**config.mk**
```make
export PLATFORM = asap7
export DESIGN_NAME = instr_fetch
export DESIGN_NICKNAME = d
export VERILOG_FILES = /design/src/rtl/mips_pkg.sv /design/src/rtl/fetch_skid_buf.sv /design/src/rtl/instr_fetch.sv
export SDC_FILE = /design/constraint.sdc
export NUM_CORES = 1
export LEC_CHECK = 0
export ABC_AREA = 1
export BUFFER_PORTS_ARGS = -buffer_cell BUFx2_ASAP7_75t_R
export CELL_PAD_IN_SITES_DETAIL_PLACEMENT = 0
export CELL_PAD_IN_SITES_GLOBAL_PLACEMENT = 1
export CORE_MARGIN = 1
export CORE_UTILIZATION = 40
export CORNER = TC
export DETAILED_ROUTE_END_ITERATION = 16
export PLACE_DENSITY = 0.81
export RECOVER_POWER = 50
export SKIP_LAST_GASP = 1
export SYNTH_ARGS = -nofsm -noshare
export SYNTH_HDL_FRONTEND = slang
export SYNTH_HIERARCHICAL = 1
export SYNTH_MINIMUM_KEEP_SIZE = 0
export SYNTH_SLANG_ARGS = --single-unit
export TNS_END_PERCENT = 100
```
**constraint.sdc**
```tcl
# times in ps, capacitances in fF
create_clock -name clk -period 370 [get_ports clk]
set_clock_uncertainty 10 [all_clocks]
set_input_delay 74 -clock clk [delete_from_list [all_inputs] [get_ports clk]]
set_output_delay 74 -clock clk [all_outputs]
set_load 10 [all_outputs]
```
**src/rtl/mips_pkg.sv**
```systemverilog
// Shared types and constants for the MIPS front end: opcodes, the nop word
// and the fetch FSM state encoding.
package mips_pkg;

   localparam int INSTR_W = 32;
   localparam int OPC_W   = 6;

   localparam logic [OPC_W-1:0]   OP_RTYPE  = 6'b000000;
   localparam logic [OPC_W-1:0]   OP_LW     = 6'b100011;
   localparam logic [OPC_W-1:0]   OP_BEQ    = 6'b000100;
   localparam logic [INSTR_W-1:0] NOP_INSTR = 32'h0000_0000;

   typedef enum logic [0:0] {
      FETCH = 1'b0,
      DROP  = 1'b1
   } fetch_state_t;

   // Instruction memory is word addressed, so redirect targets are forced onto a word boundary.
   function automatic logic [31:0] align_word(input logic [31:0] addr);
      return {addr[31:2], 2'b00};
   endfunction

endpackage

```
**src/rtl/fetch_skid_buf.sv**
```systemverilog
// Two-entry {pc, instr} buffer between instruction memory and decode: the IF/ID
// output register plus one skid entry that catches a word arriving while decode stalls.
module fetch_skid_buf
   import mips_pkg::*;
(
   input  logic               clk,
   input  logic               reset,
   input  logic               flush,
   input  logic               in_valid,
   output logic               in_ready,
   input  logic [31:0]        in_pc,
   input  logic [INSTR_W-1:0] in_instr,
   output logic               out_valid,
   input  logic               out_ready,
   output logic [31:0]        out_pc,
   output logic [INSTR_W-1:0] out_instr,
   output logic               skid_empty_next
);

   logic               skid_valid;
   logic [31:0]        skid_pc;
   logic [INSTR_W-1:0] skid_instr;

   logic               out_valid_n;
   logic [31:0]        out_pc_n;
   logic [INSTR_W-1:0] out_instr_n;
   logic               skid_valid_n;
   logic [31:0]        skid_pc_n;
   logic [INSTR_W-1:0] skid_instr_n;
   logic               consume;
   logic               push;

   assign in_ready        = !skid_valid;
   assign consume         = out_valid && out_ready;
   assign push            = in_valid && in_ready;
   assign skid_empty_next = !skid_valid_n;

   // The output slot refills from the skid first, so ordering is preserved; an empty slot reads as nop.
   always_comb begin
      out_valid_n  = out_valid;
      out_pc_n     = out_pc;
      out_instr_n  = out_instr;
      skid_valid_n = skid_valid;
      skid_pc_n    = skid_pc;
      skid_instr_n = skid_instr;
      if (flush) begin
         out_valid_n  = 1'b0;
         out_instr_n  = NOP_INSTR;
         skid_valid_n = 1'b0;
      end else if (!out_valid || consume) begin
         if (skid_valid) begin
            out_valid_n  = 1'b1;
            out_pc_n     = skid_pc;
            out_instr_n  = skid_instr;
            skid_valid_n = 1'b0;
         end else if (push) begin
            out_valid_n = 1'b1;
            out_pc_n    = in_pc;
            out_instr_n = in_instr;
         end else begin
            out_valid_n = 1'b0;
            out_instr_n = NOP_INSTR;
         end
      end else if (push) begin
         skid_valid_n = 1'b1;
         skid_pc_n    = in_pc;
         skid_instr_n = in_instr;
      end
   end

   always_ff @(posedge clk or negedge reset) begin
      if (!reset) begin
         out_valid  <= 1'b0;
         out_pc     <= 32'h0;
         out_instr  <= NOP_INSTR;
         skid_valid <= 1'b0;
         skid_pc    <= 32'h0;
         skid_instr <= NOP_INSTR;
      end else begin
         out_valid  <= out_valid_n;
         out_pc     <= out_pc_n;
         out_instr  <= out_instr_n;
         skid_valid <= skid_valid_n;
         skid_pc    <= skid_pc_n;
         skid_instr <= skid_instr_n;
      end
   end

endmodule

```
**src/rtl/instr_fetch.sv**
```systemverilog
// Instruction-fetch stage: owns the PC, issues one imem request at a time and
// feeds the IF/ID register; taken branches flush the stage and refetch.
module instr_fetch
   import mips_pkg::*;
#(
   parameter logic [31:0] RESET_PC = 32'h0000_0000,
   parameter int          AW       = 32
) (
   input  logic               clk,
   input  logic               reset,
   output logic               imem_req,
   output logic [AW-1:0]      imem_addr,
   input  logic               imem_ack,
   input  logic [INSTR_W-1:0] imem_rdata,
   input  logic               stall,
   input  logic               redirect_valid,
   input  logic [31:0]        redirect_pc,
   output logic               if_valid,
   output logic [31:0]        if_pc,
   output logic [31:0]        if_pc_plus4,
   output logic [INSTR_W-1:0] if_instr,
   output logic [OPC_W-1:0]   if_opcode,
   output logic               fetch_misalign
);

   fetch_state_t state;
   logic [31:0]  pc;
   logic [31:0]  pc_inc;
   logic [31:0]  redirect_target;
   logic         handshake;
   logic         buf_in_valid;
   logic         buf_in_ready;
   logic         skid_empty_next;

   assign pc_inc          = pc + 32'd4;
   assign redirect_target = align_word(redirect_pc);
   assign handshake       = imem_req && imem_ack;
   assign buf_in_valid    = (state == FETCH) && handshake && !redirect_valid && buf_in_ready;

   assign if_pc_plus4 = if_pc + 32'd4;
   assign if_opcode   = if_instr[31:26];

   fetch_skid_buf u_skid (
      .clk             (clk),
      .reset           (reset),
      .flush           (redirect_valid),
      .in_valid        (buf_in_valid),
      .in_ready        (buf_in_ready),
      .in_pc           (pc),
      .in_instr        (imem_rdata),
      .out_valid       (if_valid),
      .out_ready       (!stall),
      .out_pc          (if_pc),
      .out_instr       (if_instr),
      .skid_empty_next (skid_empty_next)
   );

   // imem_addr is kept apart from pc because an unacked request must hold its
   // old address while pc already points at the redirect target.
   always_ff @(posedge clk or negedge reset) begin
      if (!reset) begin
         state          <= FETCH;
         pc             <= RESET_PC;
         imem_req       <= 1'b0;
         imem_addr      <= RESET_PC[AW-1:0];
         fetch_misalign <= 1'b0;
      end else if (redirect_valid) begin
         pc <= redirect_target;
         if (redirect_pc[1:0] != 2'b00) begin
            fetch_misalign <= 1'b1;
         end
         if (state == DROP) begin
            if (imem_ack) begin
               state     <= FETCH;
               imem_req  <= 1'b1;
               imem_addr <= redirect_target[AW-1:0];
            end
         end else if (imem_req && !imem_ack) begin
            state <= DROP;
         end else begin
            imem_req  <= 1'b1;
            imem_addr <= redirect_target[AW-1:0];
         end
      end else begin
         case (state)
            DROP: begin
               if (imem_ack) begin
                  state     <= FETCH;
                  imem_req  <= 1'b1;
                  imem_addr <= pc[AW-1:0];
               end
            end
            default: begin
               imem_req <= skid_empty_next;
               if (handshake) begin
                  pc        <= pc_inc;
                  imem_addr <= pc_inc[AW-1:0];
               end else begin
                  imem_addr <= pc[AW-1:0];
               end
            end
         endcase
      end
   end

endmodule
```
### Word level (Yosys, flattened, before mapping)

Index checks and enable logic that the tools add are counted.

| word-level totals | value |
|---|---|
| register bits | 197 |
| output and inout bits | 137 |
| input bits | 69 |

| operators by class | value |
|---|---|
| $add $sub $neg | 2 |
| equality and inequality tests | 3 |
| bitwise logic cells | 3 |
| reduce and logical (&&, ||, !) cells | 21 |
| muxes and demuxes | 32 |

Operator list:

| operator | count |
|---|---|
| 32-bit two-way mux | 15 |
| 32-bit by 3-bit adder with 32-bit output (second input constant) | 2 |
| 1-bit two-way mux | 17 |
| 1-bit logical AND | 7 |
| 1-bit zero test | 6 |
| 3-bit AND reduction | 2 |
| 2-bit nonzero test | 3 |
| 2-bit != test (second input constant) | 2 |
| 2-bit AND reduction | 2 |
| 3-bit != test (second input constant) | 1 |
| 1-bit NOT | 3 |
| 1-bit logical OR | 1 |

### Longest topological paths before layout

Gate-level depths: netlist (run 1).

| depth | value |
|---|---|
| word-level depth | 11 |
| gate-level depth with buffers | 11 |
| mapped depth without buffers | 10 |

### Modules after synthesis

The synthesis (run 1) kept the hierarchy.

Modules (own cells, without submodules):

| module | cells each | times used | area each (um^2) |
|---|---|---|---|
| fetch_skid_buf | 781 | 1 | 113.403 |
| instr_fetch | 582 | 1 | 74.664 |

### Worst setup path after synthesis (run 1)

No wires, ideal clock.

| timing | value |
|---|---|
| path kind | flip-flop to output port |
| from | register u_skid.out_pc[2] |
| to | output port if_pc_plus4[25] |
| cell stages (with the launch flop) | 9 |
| arrival time | 330.4 ps |
| path buffers | 0 |
| slack | -44.4 ps |
| required time | 286.0 ps |
| cell sequence | DFFASRHQNx1 > INVx1 > NAND2x1 > NOR2x2 > AND2x2 > NAND3x1 > NOR3x1 > NAND3x1 > XNOR2x2 |

| between the ends | value |
|---|---|
| longest elaborated chain between the ends | 1 |

RTL lines:

| what | line | text |
|---|---|---|
| start: declaration | fetch_skid_buf.sv:15 | `output logic [31:0] out_pc,` |
| start signal: assignment | fetch_skid_buf.sv:81 | `out_pc <= out_pc_n;` |
| 32-bit by 3-bit adder with 32-bit output | instr_fetch.sv:40 | `assign if_pc_plus4 = if_pc + 32'd4;` |
| end: declaration | instr_fetch.sv:20 | `output logic [31:0] if_pc_plus4,` |

No other way between the ends.

### Worst setup path in the final report (run 1)

| timing | value |
|---|---|
| from | register u_skid.out_pc[2] |
| to | output port if_pc_plus4[28] |

The elaborated chain is that of the path after synthesis.

==> impl_metrics.toml, run 1 <==
[floorplan]
core_sq_um = 468
die_height_um = 23.7
die_w_um = 23.7
dieArea_sq_um = 561
rows = 80
start_util_pct = 40.2
pin_count = 206

[sta]
fmax_ghz = 2.34
period_minus_slack_ps = 427
period_share_pct = 115
setup_violations = 26
report.final.slew_viol_count = 0
hold_violations = 0
max-slew-margin-rel_pct = 26.8
fin_ws_ps = -57.0
rsz0062_at_grt = "yes"
holdWs_ps = 7.37
tightest_slew_ps = 234

[detailed_routing]
drc_errors = 0
dr_total_vias = 12793
ant_nets = 0
drt-total-wl_um = 4110
dr.pass1.iters = 3
drtIter0Drc = 234
vias_per_cell = 6.56
wl_per_cell_um = 2.11

[layout]
fill_cells = 2370
layout.nets = 1846
drive_gt1_share_pct = 28.0
fin_util_pct = 48.7
num_antenna_cells = 0
multi_input_area_sq_um = 96.2
syn_to_final_growth_pct = 21.2
seqCellArea_sq_um = 73.5
fin_area_sq_um = 228

[hold_path]
hp-class = "in2reg"
hp-start = "imem_rdata[27]"
hold_depth = 3

[synthesis]
synth_fa_ha_area_share_pct = 0
ys_ff_latch = 194
synth_comb_area_leader = "simple AND/OR/NAND/NOR gates"
seq_area_frac_synth_pct = 39.1
netlist_instances = 1363
synthSimpleGateAreaFrac_pct = 26.5
synth_compound_area_share_pct = 20.0
syn-cell-area_sq_um = 188
yosysWarnings = 33
yosys.area_share.xor_xnor_pct = 3.97
postSynthAreaPerCell_sq_um = 0.138
synth.distinct_cells = 44

[worst_setup_path]
end_kind = "output pin"
r2r_cells = 6
r2r_start = "imem_req$_DFFE_PN0P_"
path_class = "reg2out"
path_max_fanout = 6
crit_arrival_ps = 343
crit_start = "u_skid/out_pc[2]$_DFFE_PN0P_"
r2r_setup_slack_ps = 3
cp.required_ps = 286
r2r-end = "u_skid/out_instr[10]$_DFFE_PN0P_"
crit_end = "if_pc_plus4[28]"
cp-start-kind = "register"

[placement]
place_hpwl_um = 3100
globalplace.congestion = 0.568
place_ws_ps = -2.83
place_area_sq_um = 215
portBuffers = 205

[power]
p_leak_nw = 161
peakVddDrop_mv = 6.74
p_per_area_nw_per_um2 = 9390

[cts]
clock_sinks = 194
htree_levels = 4
clockBufferDepth = 2
numCtsBuffers = 17
clock_latency_ps = 83
clk_pin_slew_ps = 16
clock-root-buffer = "BUFx8"
tritoncts = "built"

[status]
outcome = "finished, violations left"
violations = "setup timing"

[global_routing]
grt_max_degree = 65
grt_overflow_total = 0
grt_pass1_vias = 12012
grt_use_total_pct = 8.96
grt_pass1_wl_um = 6430

[job]
drv_cap = 0
-- cells in the mapped netlist, drive strengths merged --
master     number  area (sq um)
AND3           26          2.51
AOI221          1         0.204
NAND3          87          15.0
TIELO           1        0.0437
AO21           18          1.65
OA21           38          3.88
OR3             3         0.262
INV           253          11.4
OAI21         164          19.1
AOI21          77          8.98
AO22           25          3.28
NAND2         183          16.5
NOR3           10          2.00
XNOR2          14          2.25
AOI211          1         0.175
OA22            1         0.146
DFFASRHQN     194          73.5
BUF            84          7.98
AND4            4         0.408
TIEHI           2        0.0875
NOR2          111          10.2
AND2           30          2.74
XOR2           32          5.22
AND5            1         0.117
OR2             1        0.0875
AOI22           1         0.146
AO32            1         0.117
-- kinds of logic (layout without fill, tap and decap cells) --
logic type / count (synthesis) / after routing
AND/OR/NAND/NOR: 456 / 456
buffers and inverters: 337 / 569
AO/OA/AOI/OAI: 327 / 327
flip-flops: 194 / 194
XOR/XNOR: 46 / 46
other: 3 / 198
-- what timing repair did --
action,4_1_cts,5_1_grt
hold buffers,2,2
setup endpoints to repair,26,27
setup buffers,13,5
resized for setup,78,21
pin swaps,20,17
endpoints found under the hold margin,35,2
-- layer usage --
metal,routed length [um],part of all wire (%),GRT usage (%),up-vias
M7,0,0,0,-
M6,0,0,0,0
M5,158,3.8,2.77,0
M4,254,6.2,2.03,133
M3,2020,49,17.7,537
M2,1680,41,21.4,7256
M1,-,-,-,4867
-- area by class of cell --
| cell class | count | share of cell area (%) |
|---|---|---|
| repair buffers | 284 | 11.2 |
| well taps | 160 | 2.05 |
| clock inverters | 14 | 0.998 |
| inverters | 253 | 5.12 |
| clock buffers | 18 | 2.41 |
| flip-flops and latches | 194 | 32.3 |
| tie cells | 198 | 3.80 |
| multi-input cells | 829 | 42.2 |
-- cell usage in the layout, fill, tap and decap left out, types with 9 or more instances in the layout --
| master | Yosys | routed |
|---|---|---|
| AND2x2 | 28 | 26 |
| AND3x1 | 24 | 19 |
| AO21x1 | 13 | 13 |
| AO22x1 | 25 | 25 |
| AOI21x1 | 77 | 77 |
| BUFx16f | 0 | 16 |
| BUFx2 | 43 | 190 |
| BUFx3 | 19 | 50 |
| BUFx6f | 6 | 38 |
| DFFASRHQNx1 | 194 | 194 |
| INVx1 | 238 | 223 |
| INVx2 | 11 | 23 |
| NAND2x1 | 175 | 173 |
| NAND2x2 | 8 | 10 |
| NAND3x1 | 79 | 77 |
| NAND3x2 | 8 | 10 |
| NOR2x1 | 102 | 102 |
| NOR2x2 | 9 | 9 |
| OA21x2 | 38 | 38 |
| OAI21x1 | 164 | 164 |
| TIEHIx1 | 2 | 194 |
| XNOR2x2 | 14 | 14 |
| XOR2x2 | 26 | 26 |
-- state kept, by name, summed over array words and instances (netlist names) --
name / cells
u_skid/skid_valid: 1
u_skid/out_pc: 32
imem_req: 1
u_skid/skid_pc: 32
u_skid/out_valid: 1
u_skid/out_instr: 32
u_skid/skid_instr: 32
imem_addr: 31
state: 1
pc: 30
fetch_misalign: 1
-- metrics by stage --
step / total power, mW / TNS, ps / cells
2_1_floorplan: 1.29 / -3.11 / 1558
3_3_place_gp: 1.48 / 0 / 1896
3_5_place_dp: 1.48 / -4.13 / 1896
4_1_cts: 2.15 / -1279 / 1943
5_1_grt: 2.21 / -1585 / 1950
6_report: 2.14 / -1097 / 1950
-- power breakdown --
group	total (mW)	switching, mW	internal [mW]
Clock	0.623	0.284	0.338
Sequential	0.607	0.0545	0.553
Combinational	0.911	0.621	0.290
-- how the worst min path moves through the flow --
stage | to | slack, ps
6_report | u_skid/out_instr[27]$_DFFE_PN0P_ | 7
5_1_grt | u_skid/out_instr[28]$_DFFE_PN0P_ | 3
4_1_cts | fetch_misalign$_DFFE_PN0P_ | 0.09
3_5_place_dp | fetch_misalign$_DFFE_PN0P_ | 46
3_3_place_gp | fetch_misalign$_DFFE_PN0P_ | 46
2_1_floorplan | fetch_misalign$_DFFE_PN0P_ | 43
-- critical path: stages (launching register included) --
cell and delay [ps]:
DFFASRHQNx1 65, INVx3 15, NAND2x2 12, NOR2x2 25, AND3x4 36, AND3x4 28, AND3x1 25, XOR2x2 29
BUFx6f 23
Note: power is estimated with default switching activity, not from simulation.
==> inputs of run 2 (changes only) <==
--- a/config.mk
+++ b/config.mk
@@ -7,13 +7,14 @@
 export LEC_CHECK = 0
 export ABC_AREA = 1
 export BUFFER_PORTS_ARGS = -buffer_cell BUFx2_ASAP7_75t_R
+export CAP_MARGIN = 20
 export CELL_PAD_IN_SITES_DETAIL_PLACEMENT = 0
 export CELL_PAD_IN_SITES_GLOBAL_PLACEMENT = 1
 export CORE_MARGIN = 1
 export CORE_UTILIZATION = 40
 export CORNER = TC
 export DETAILED_ROUTE_END_ITERATION = 16
-export PLACE_DENSITY = 0.81
+export PLACE_DENSITY = 0.78
 export RECOVER_POWER = 50
 export SKIP_LAST_GASP = 1
 export SYNTH_ARGS = -nofsm -noshare
==> constraint.sdc (replaced) <==
# times in ps, capacitances in fF
create_clock -name clk -period 440 [get_ports clk]
set_clock_uncertainty 10 [all_clocks]
set_input_delay 88 -clock clk [delete_from_list [all_inputs] [get_ports clk]]
set_output_delay 88 -clock clk [all_outputs]
set_load 10 [all_outputs]
==> impl_metrics.toml, run 2 (same netlist as run 1, synthesis figures left out) <==
[worst_setup_path]
critical_path.slowest_cell = "DFFASRHQNx1"
path_class = "reg2out"
cp.required_ps = 342
end_kind = "output pin"
cp-start-kind = "register"
crit_chain = "INVx1 -> NAND2x1 -> NOR2x2 -> NAND3x2 -> NOR3x2 -> NAND3x1 -> XNOR2x2 -> BUFx4f"
slowest_delay_ps = 54
crit_arrival_ps = 354
path_max_fanout = 6

[power]
peakVddDrop_mv = 5.70
p_per_area_nw_per_um2 = 7950
p_leak_nw = 153

[detailed_routing]
drc_errors = 0
dr_total_vias = 12958
ant_nets = 0
dr.pass1.iters = 3
drt-total-wl_um = 4200
vias_per_cell = 6.70
drtIter0Drc = 250
wl_per_cell_um = 2.17

[sta]
report.final.slew_viol_count = 0
setup_tns_ps = -103
setup_violations = 11
rsz0062_at_grt = "yes"
hold_violations = 0
fmax_ghz = 2.21
fin_ws_ps = -12.5
tightest_slew_ps = 266
period_minus_slack_ps = 452
period_share_pct = 103
max-slew-margin-rel_pct = 16.8

[layout]
final_common_cell = "INVx1"
drive_gt1_share_pct = 27.2
layout.nets = 1830
fin_area_sq_um = 224
layout_common_cells = "INVx1, DFFASRHQNx1, TIEHIx1"
num_antenna_cells = 0
multi_input_area_sq_um = 95.8
seqCellArea_sq_um = 73.5
fill_cells = 2445
syn_to_final_growth_pct = 18.9

[global_routing]
grt_overflow_total = 0
grt_use_total_pct = 9.14
grt_pass1_wl_um = 6520
grt_max_degree = 97
grt_pass1_vias = 12050

[floorplan]
pin_count = 206
core_sq_um = 468
rows = 80
die_w_um = 23.7
dieArea_sq_um = 561
die_height_um = 23.7
start_util_pct = 40.2

[hold_path]
hp-class = "in2reg"

[job]
drv_cap = 0

[cts]
clockBufferDepth = 2
clk_pin_slew_ps = 17
clock_sinks = 194
htree_levels = 4
numCtsBuffers = 17
clock-root-buffer = "BUFx8"
tritoncts = "built"
clock_latency_ps = 83

[placement]
place_hpwl_um = 3060
portBuffers = 205
place_area_sq_um = 212
globalplace.congestion = 0.558

[status]
violations = "setup timing"
outcome = "finished, violations left"
==> run 2: worst paths after layout <==
check	from	to	slack, ps	depth (start not counted)
max	u_skid/out_pc[2]$_DFFE_PN0P_	if_pc_plus4[31]	-12	8
min in group asynchronous	reset	imem_addr[29]$_DFFE_PN0P_	43	2
min	redirect_pc[1]	fetch_misalign$_DFFE_PN0P_	15	3
max reg2reg	imem_req$_DFFE_PN0P_	u_skid/skid_pc[7]$_DFFE_PN0P_	28	7
min reg2reg	fetch_misalign$_DFFE_PN0P_	fetch_misalign$_DFFE_PN0P_	46	1
max in group asynchronous	reset	u_skid/skid_instr[28]$_DFFE_PN0P_	155	3
==> run 2: critical path, delay by kind of cell (launching register included) <==
family                    cells  cell delay (ps)
and+or+nand+nor               5              136
xor gates and xnor gates      1               38
DFF                           1               54
buffers and inverters         2               39
==> run 2: metal layers <==
metal | vias up | GRT usage [%] | routed length, um
M1 | 4831 | - | -
M2 | 7377 | 22.1 | 1670
M3 | 611 | 17.6 | 2040
M4 | 139 | 2.27 | 318
M5 | 0 | 3.04 | 172
M6 | 0 | 0 | 0
M7 | - | 0 | 0
==> run 2: layout make-up <==
class                   count  share of cell area [%]
clock inverters            14                   0.580
flip-flops and latches    194                    32.9
repair buffers            268                    10.1
inverters                 253                    5.18
multi-input cells         829                    42.9
tie cells                 198                    3.87
well taps                 160                    2.09
clock buffers              18                    2.47
==> run 2: timing repair <==
item,CTS,global route
gates resized for setup,59,24
setup buffers,11,17
hold endpoints to repair,0,1
hold buffers,0,1
setup endpoints to repair,19,20
pin swaps,14,12
==> run 2: metrics by stage <==
step,instances,hold WS [ps],util [%],setup WS (ps),power [mW]
2_1_floorplan,1558,43.7,-,11.6,1.08
3_3_place_gp,1873,46.1,45.4,53.3,1.23
3_5_place_dp,1873,46.2,45.4,47.8,1.23
4_1_cts,1916,2.48,47.4,-19.9,1.77
5_1_grt,1934,12.4,47.8,-27.1,1.83
6_report,1934,15.1,47.8,-12.5,1.78
==> run 2: power by group <==
| group | internal [mW] | total, mW | switching (mW) |
|---|---|---|---|
| clock | 0.283 | 0.516 | 0.233 |
| sequential | 0.465 | 0.511 | 0.0457 |
| combinational | 0.229 | 0.749 | 0.521 |
| total | 0.977 | 1.78 | 0.800 |
==> inputs of run 3 (changes only) <==
--- a/config.mk
+++ b/config.mk
@@ -6,7 +6,7 @@
 export NUM_CORES = 1
 export LEC_CHECK = 0
 export ABC_AREA = 1
-export BUFFER_PORTS_ARGS = -buffer_cell BUFx2_ASAP7_75t_R
+export BUFFER_PORTS_ARGS = -buffer_cell BUFx3_ASAP7_75t_R
 export CAP_MARGIN = 20
 export CELL_PAD_IN_SITES_DETAIL_PLACEMENT = 0
 export CELL_PAD_IN_SITES_GLOBAL_PLACEMENT = 1
@@ -16,6 +16,7 @@
 export DETAILED_ROUTE_END_ITERATION = 16
 export PLACE_DENSITY = 0.78
 export RECOVER_POWER = 50
+export REMOVE_ABC_BUFFERS = 1
 export SKIP_LAST_GASP = 1
 export SYNTH_ARGS = -nofsm -noshare
 export SYNTH_HDL_FRONTEND = slang
==> impl_metrics.toml, run 3 (same netlist as run 1, synthesis figures left out) <==
[power]
total_power_mw = 1.81
p_leak_nw = 162
power.share.combinational_pct = 42.8
p_clk_share_pct = 29.0
p_int_mw = 1.01
peakVddDrop_mv = 6.36
power_switching_uw = 801
switching_share_pct = 44.2
p_per_area_nw_per_um2 = 7990
power.share.sequential_pct = 28.2

[layout]
fill_cells = 2480
seqCellArea_sq_um = 73.5
multi_input_area_sq_um = 96.1
layout_common_cells = "INVx1, DFFASRHQNx1, TIEHIx1, BUFx3, NAND2x1"
drive_gt1_share_pct = 27.9
syn_to_final_growth_pct = 20.7
final_common_cell = "INVx1"
finalNonFillerCells = 1938
layout.nets = 1835
fin_util_pct = 48.6
fin_area_sq_um = 227
num_antenna_cells = 0

[sta]
period_share_pct = 102
fmax_ghz = 2.24
hold_violations = 0
max-slew-margin-rel_pct = -4.80
setup_tns_ps = -48.4
fin_ws_ps = -6.97
period_minus_slack_ps = 447
rsz0062_at_grt = "yes"
tightest_slew_ps = 335
holdWs_ps = 13.3
report.final.slew_viol_count = 43
setup_violations = 12

[hold_path]
hp-class = "in2reg"

[worst_setup_path]
critPathBufInv = 3
crit_family = "simple AND/OR/NAND/NOR gates"
slowest_delay_ps = 62
cp.required_ps = 342
path_class = "reg2out"
cp-start-kind = "register"
crit_arrival_ps = 349
crit_chain = "INVx3 -> AND2x2 -> NAND3x2 -> BUFx6f -> NOR2x2 -> NAND2x1 -> XNOR2x2 -> BUFx4f"
end_kind = "output pin"
critical_path.slowest_cell = "DFFASRHQNx1"
path_max_fanout = 7

[placement]
place_ws_ps = 35.2
dpl.cell_count = 1874
place_area_sq_um = 216
portBuffers = 205
globalplace.congestion = 0.559
place_hpwl_um = 3170

[status]
violations = "slew limit, setup timing"
outcome = "finished, violations left"

[cts]
clk_pin_slew_ps = 17
tritoncts = "built"
clockBufferDepth = 2
htree_levels = 4
clock_sinks = 194
clock_latency_ps = 82
numCtsBuffers = 17
clock-root-buffer = "BUFx8"
hold_buffers = 0

[floorplan]
rows = 80
core_sq_um = 468
dieArea_sq_um = 561
die_height_um = 23.7
pin_count = 206
die_w_um = 23.7
start_util_pct = 40.2

[detailed_routing]
drc_errors = 0
wl_per_cell_um = 2.26
vias_per_cell = 6.74
drtIter0Drc = 279
dr_total_vias = 13059
ant_nets = 0
drt-total-wl_um = 4370
dr.pass1.iters = 4

[global_routing]
grt_max_degree = 68
grt_pass1_wl_um = 6720
grt_overflow_total = 0
grt_use_total_pct = 9.57
grt_pass1_vias = 11949

[job]
drv_cap = 0
run 3: cell type report:
cell class | instances | area share, %
multi-input cells | 829 | 42.3
flip-flops and latches | 194 | 32.4
repair buffers | 273 | 11.2
inverters | 253 | 5.17
tie cells | 198 | 3.81
clock buffers | 22 | 2.65
well taps | 160 | 2.05
clock inverters | 9 | 0.482
run 3: worst register-to-register path, stage by stage, from the launching register on:
cell	delay, ps
DFFASRHQNx1	74
INVx1	33
NOR2x2	16
BUFx2	59
INVx1	84
OA21x2	50
INVx3	9
AO21x2	19
run 3: power groups by stage:
stage          sequential, mW  clock, mW  combinational [mW]
2_1_floorplan           0.512          0               0.558
3_5_place_dp            0.517          0               0.745
5_1_grt                 0.515      0.551               0.807
3_3_place_gp            0.516          0               0.743
6_report                0.511      0.525               0.777
4_1_cts                 0.512      0.533               0.771
run 3: metal layers:
layer	routed length, um	part of all wire (%)	global-route usage [%]	vias up
M1	-	-	-	4838
M2	1780	41	23.0	7458
M3	2130	49	18.4	614
M4	315	7.2	3.05	149
M5	150	3.4	2.55	0
M6	0	0	0	0
M7	0	0	0	-
run 3: path summary, 6_finish.rpt:
kind                            depth (start not counted)                    startpoint                                to  slack [ps]
worst max-delay path                                    8  u_skid/out_pc[9]$_DFFE_PN0P_                   if_pc_plus4[17]          -7
worst min-delay path                                    3                imem_rdata[21]  u_skid/out_instr[21]$_DFFE_PN0P_          13
max in group asynchronous                               2                         reset  u_skid/skid_instr[6]$_DFFE_PN0P_         118
min in group asynchronous                               1                         reset          imem_addr[2]$_DFFE_PN0P_          55
worst max register to register                          7               state$_DFF_PN0_         imem_addr[11]$_DFFE_PN0P_          65
worst min register to register                          1    fetch_misalign$_DFFE_PN0P_        fetch_misalign$_DFFE_PN0P_          46
run 3: timing repair:
| action | in CTS | in global routing |
|---|---|---|
| endpoints found under the setup margin | 22 | 18 |
| pin swaps | 17 | 15 |
| setup buffers | 17 | 16 |
| resized for setup | 55 | 22 |
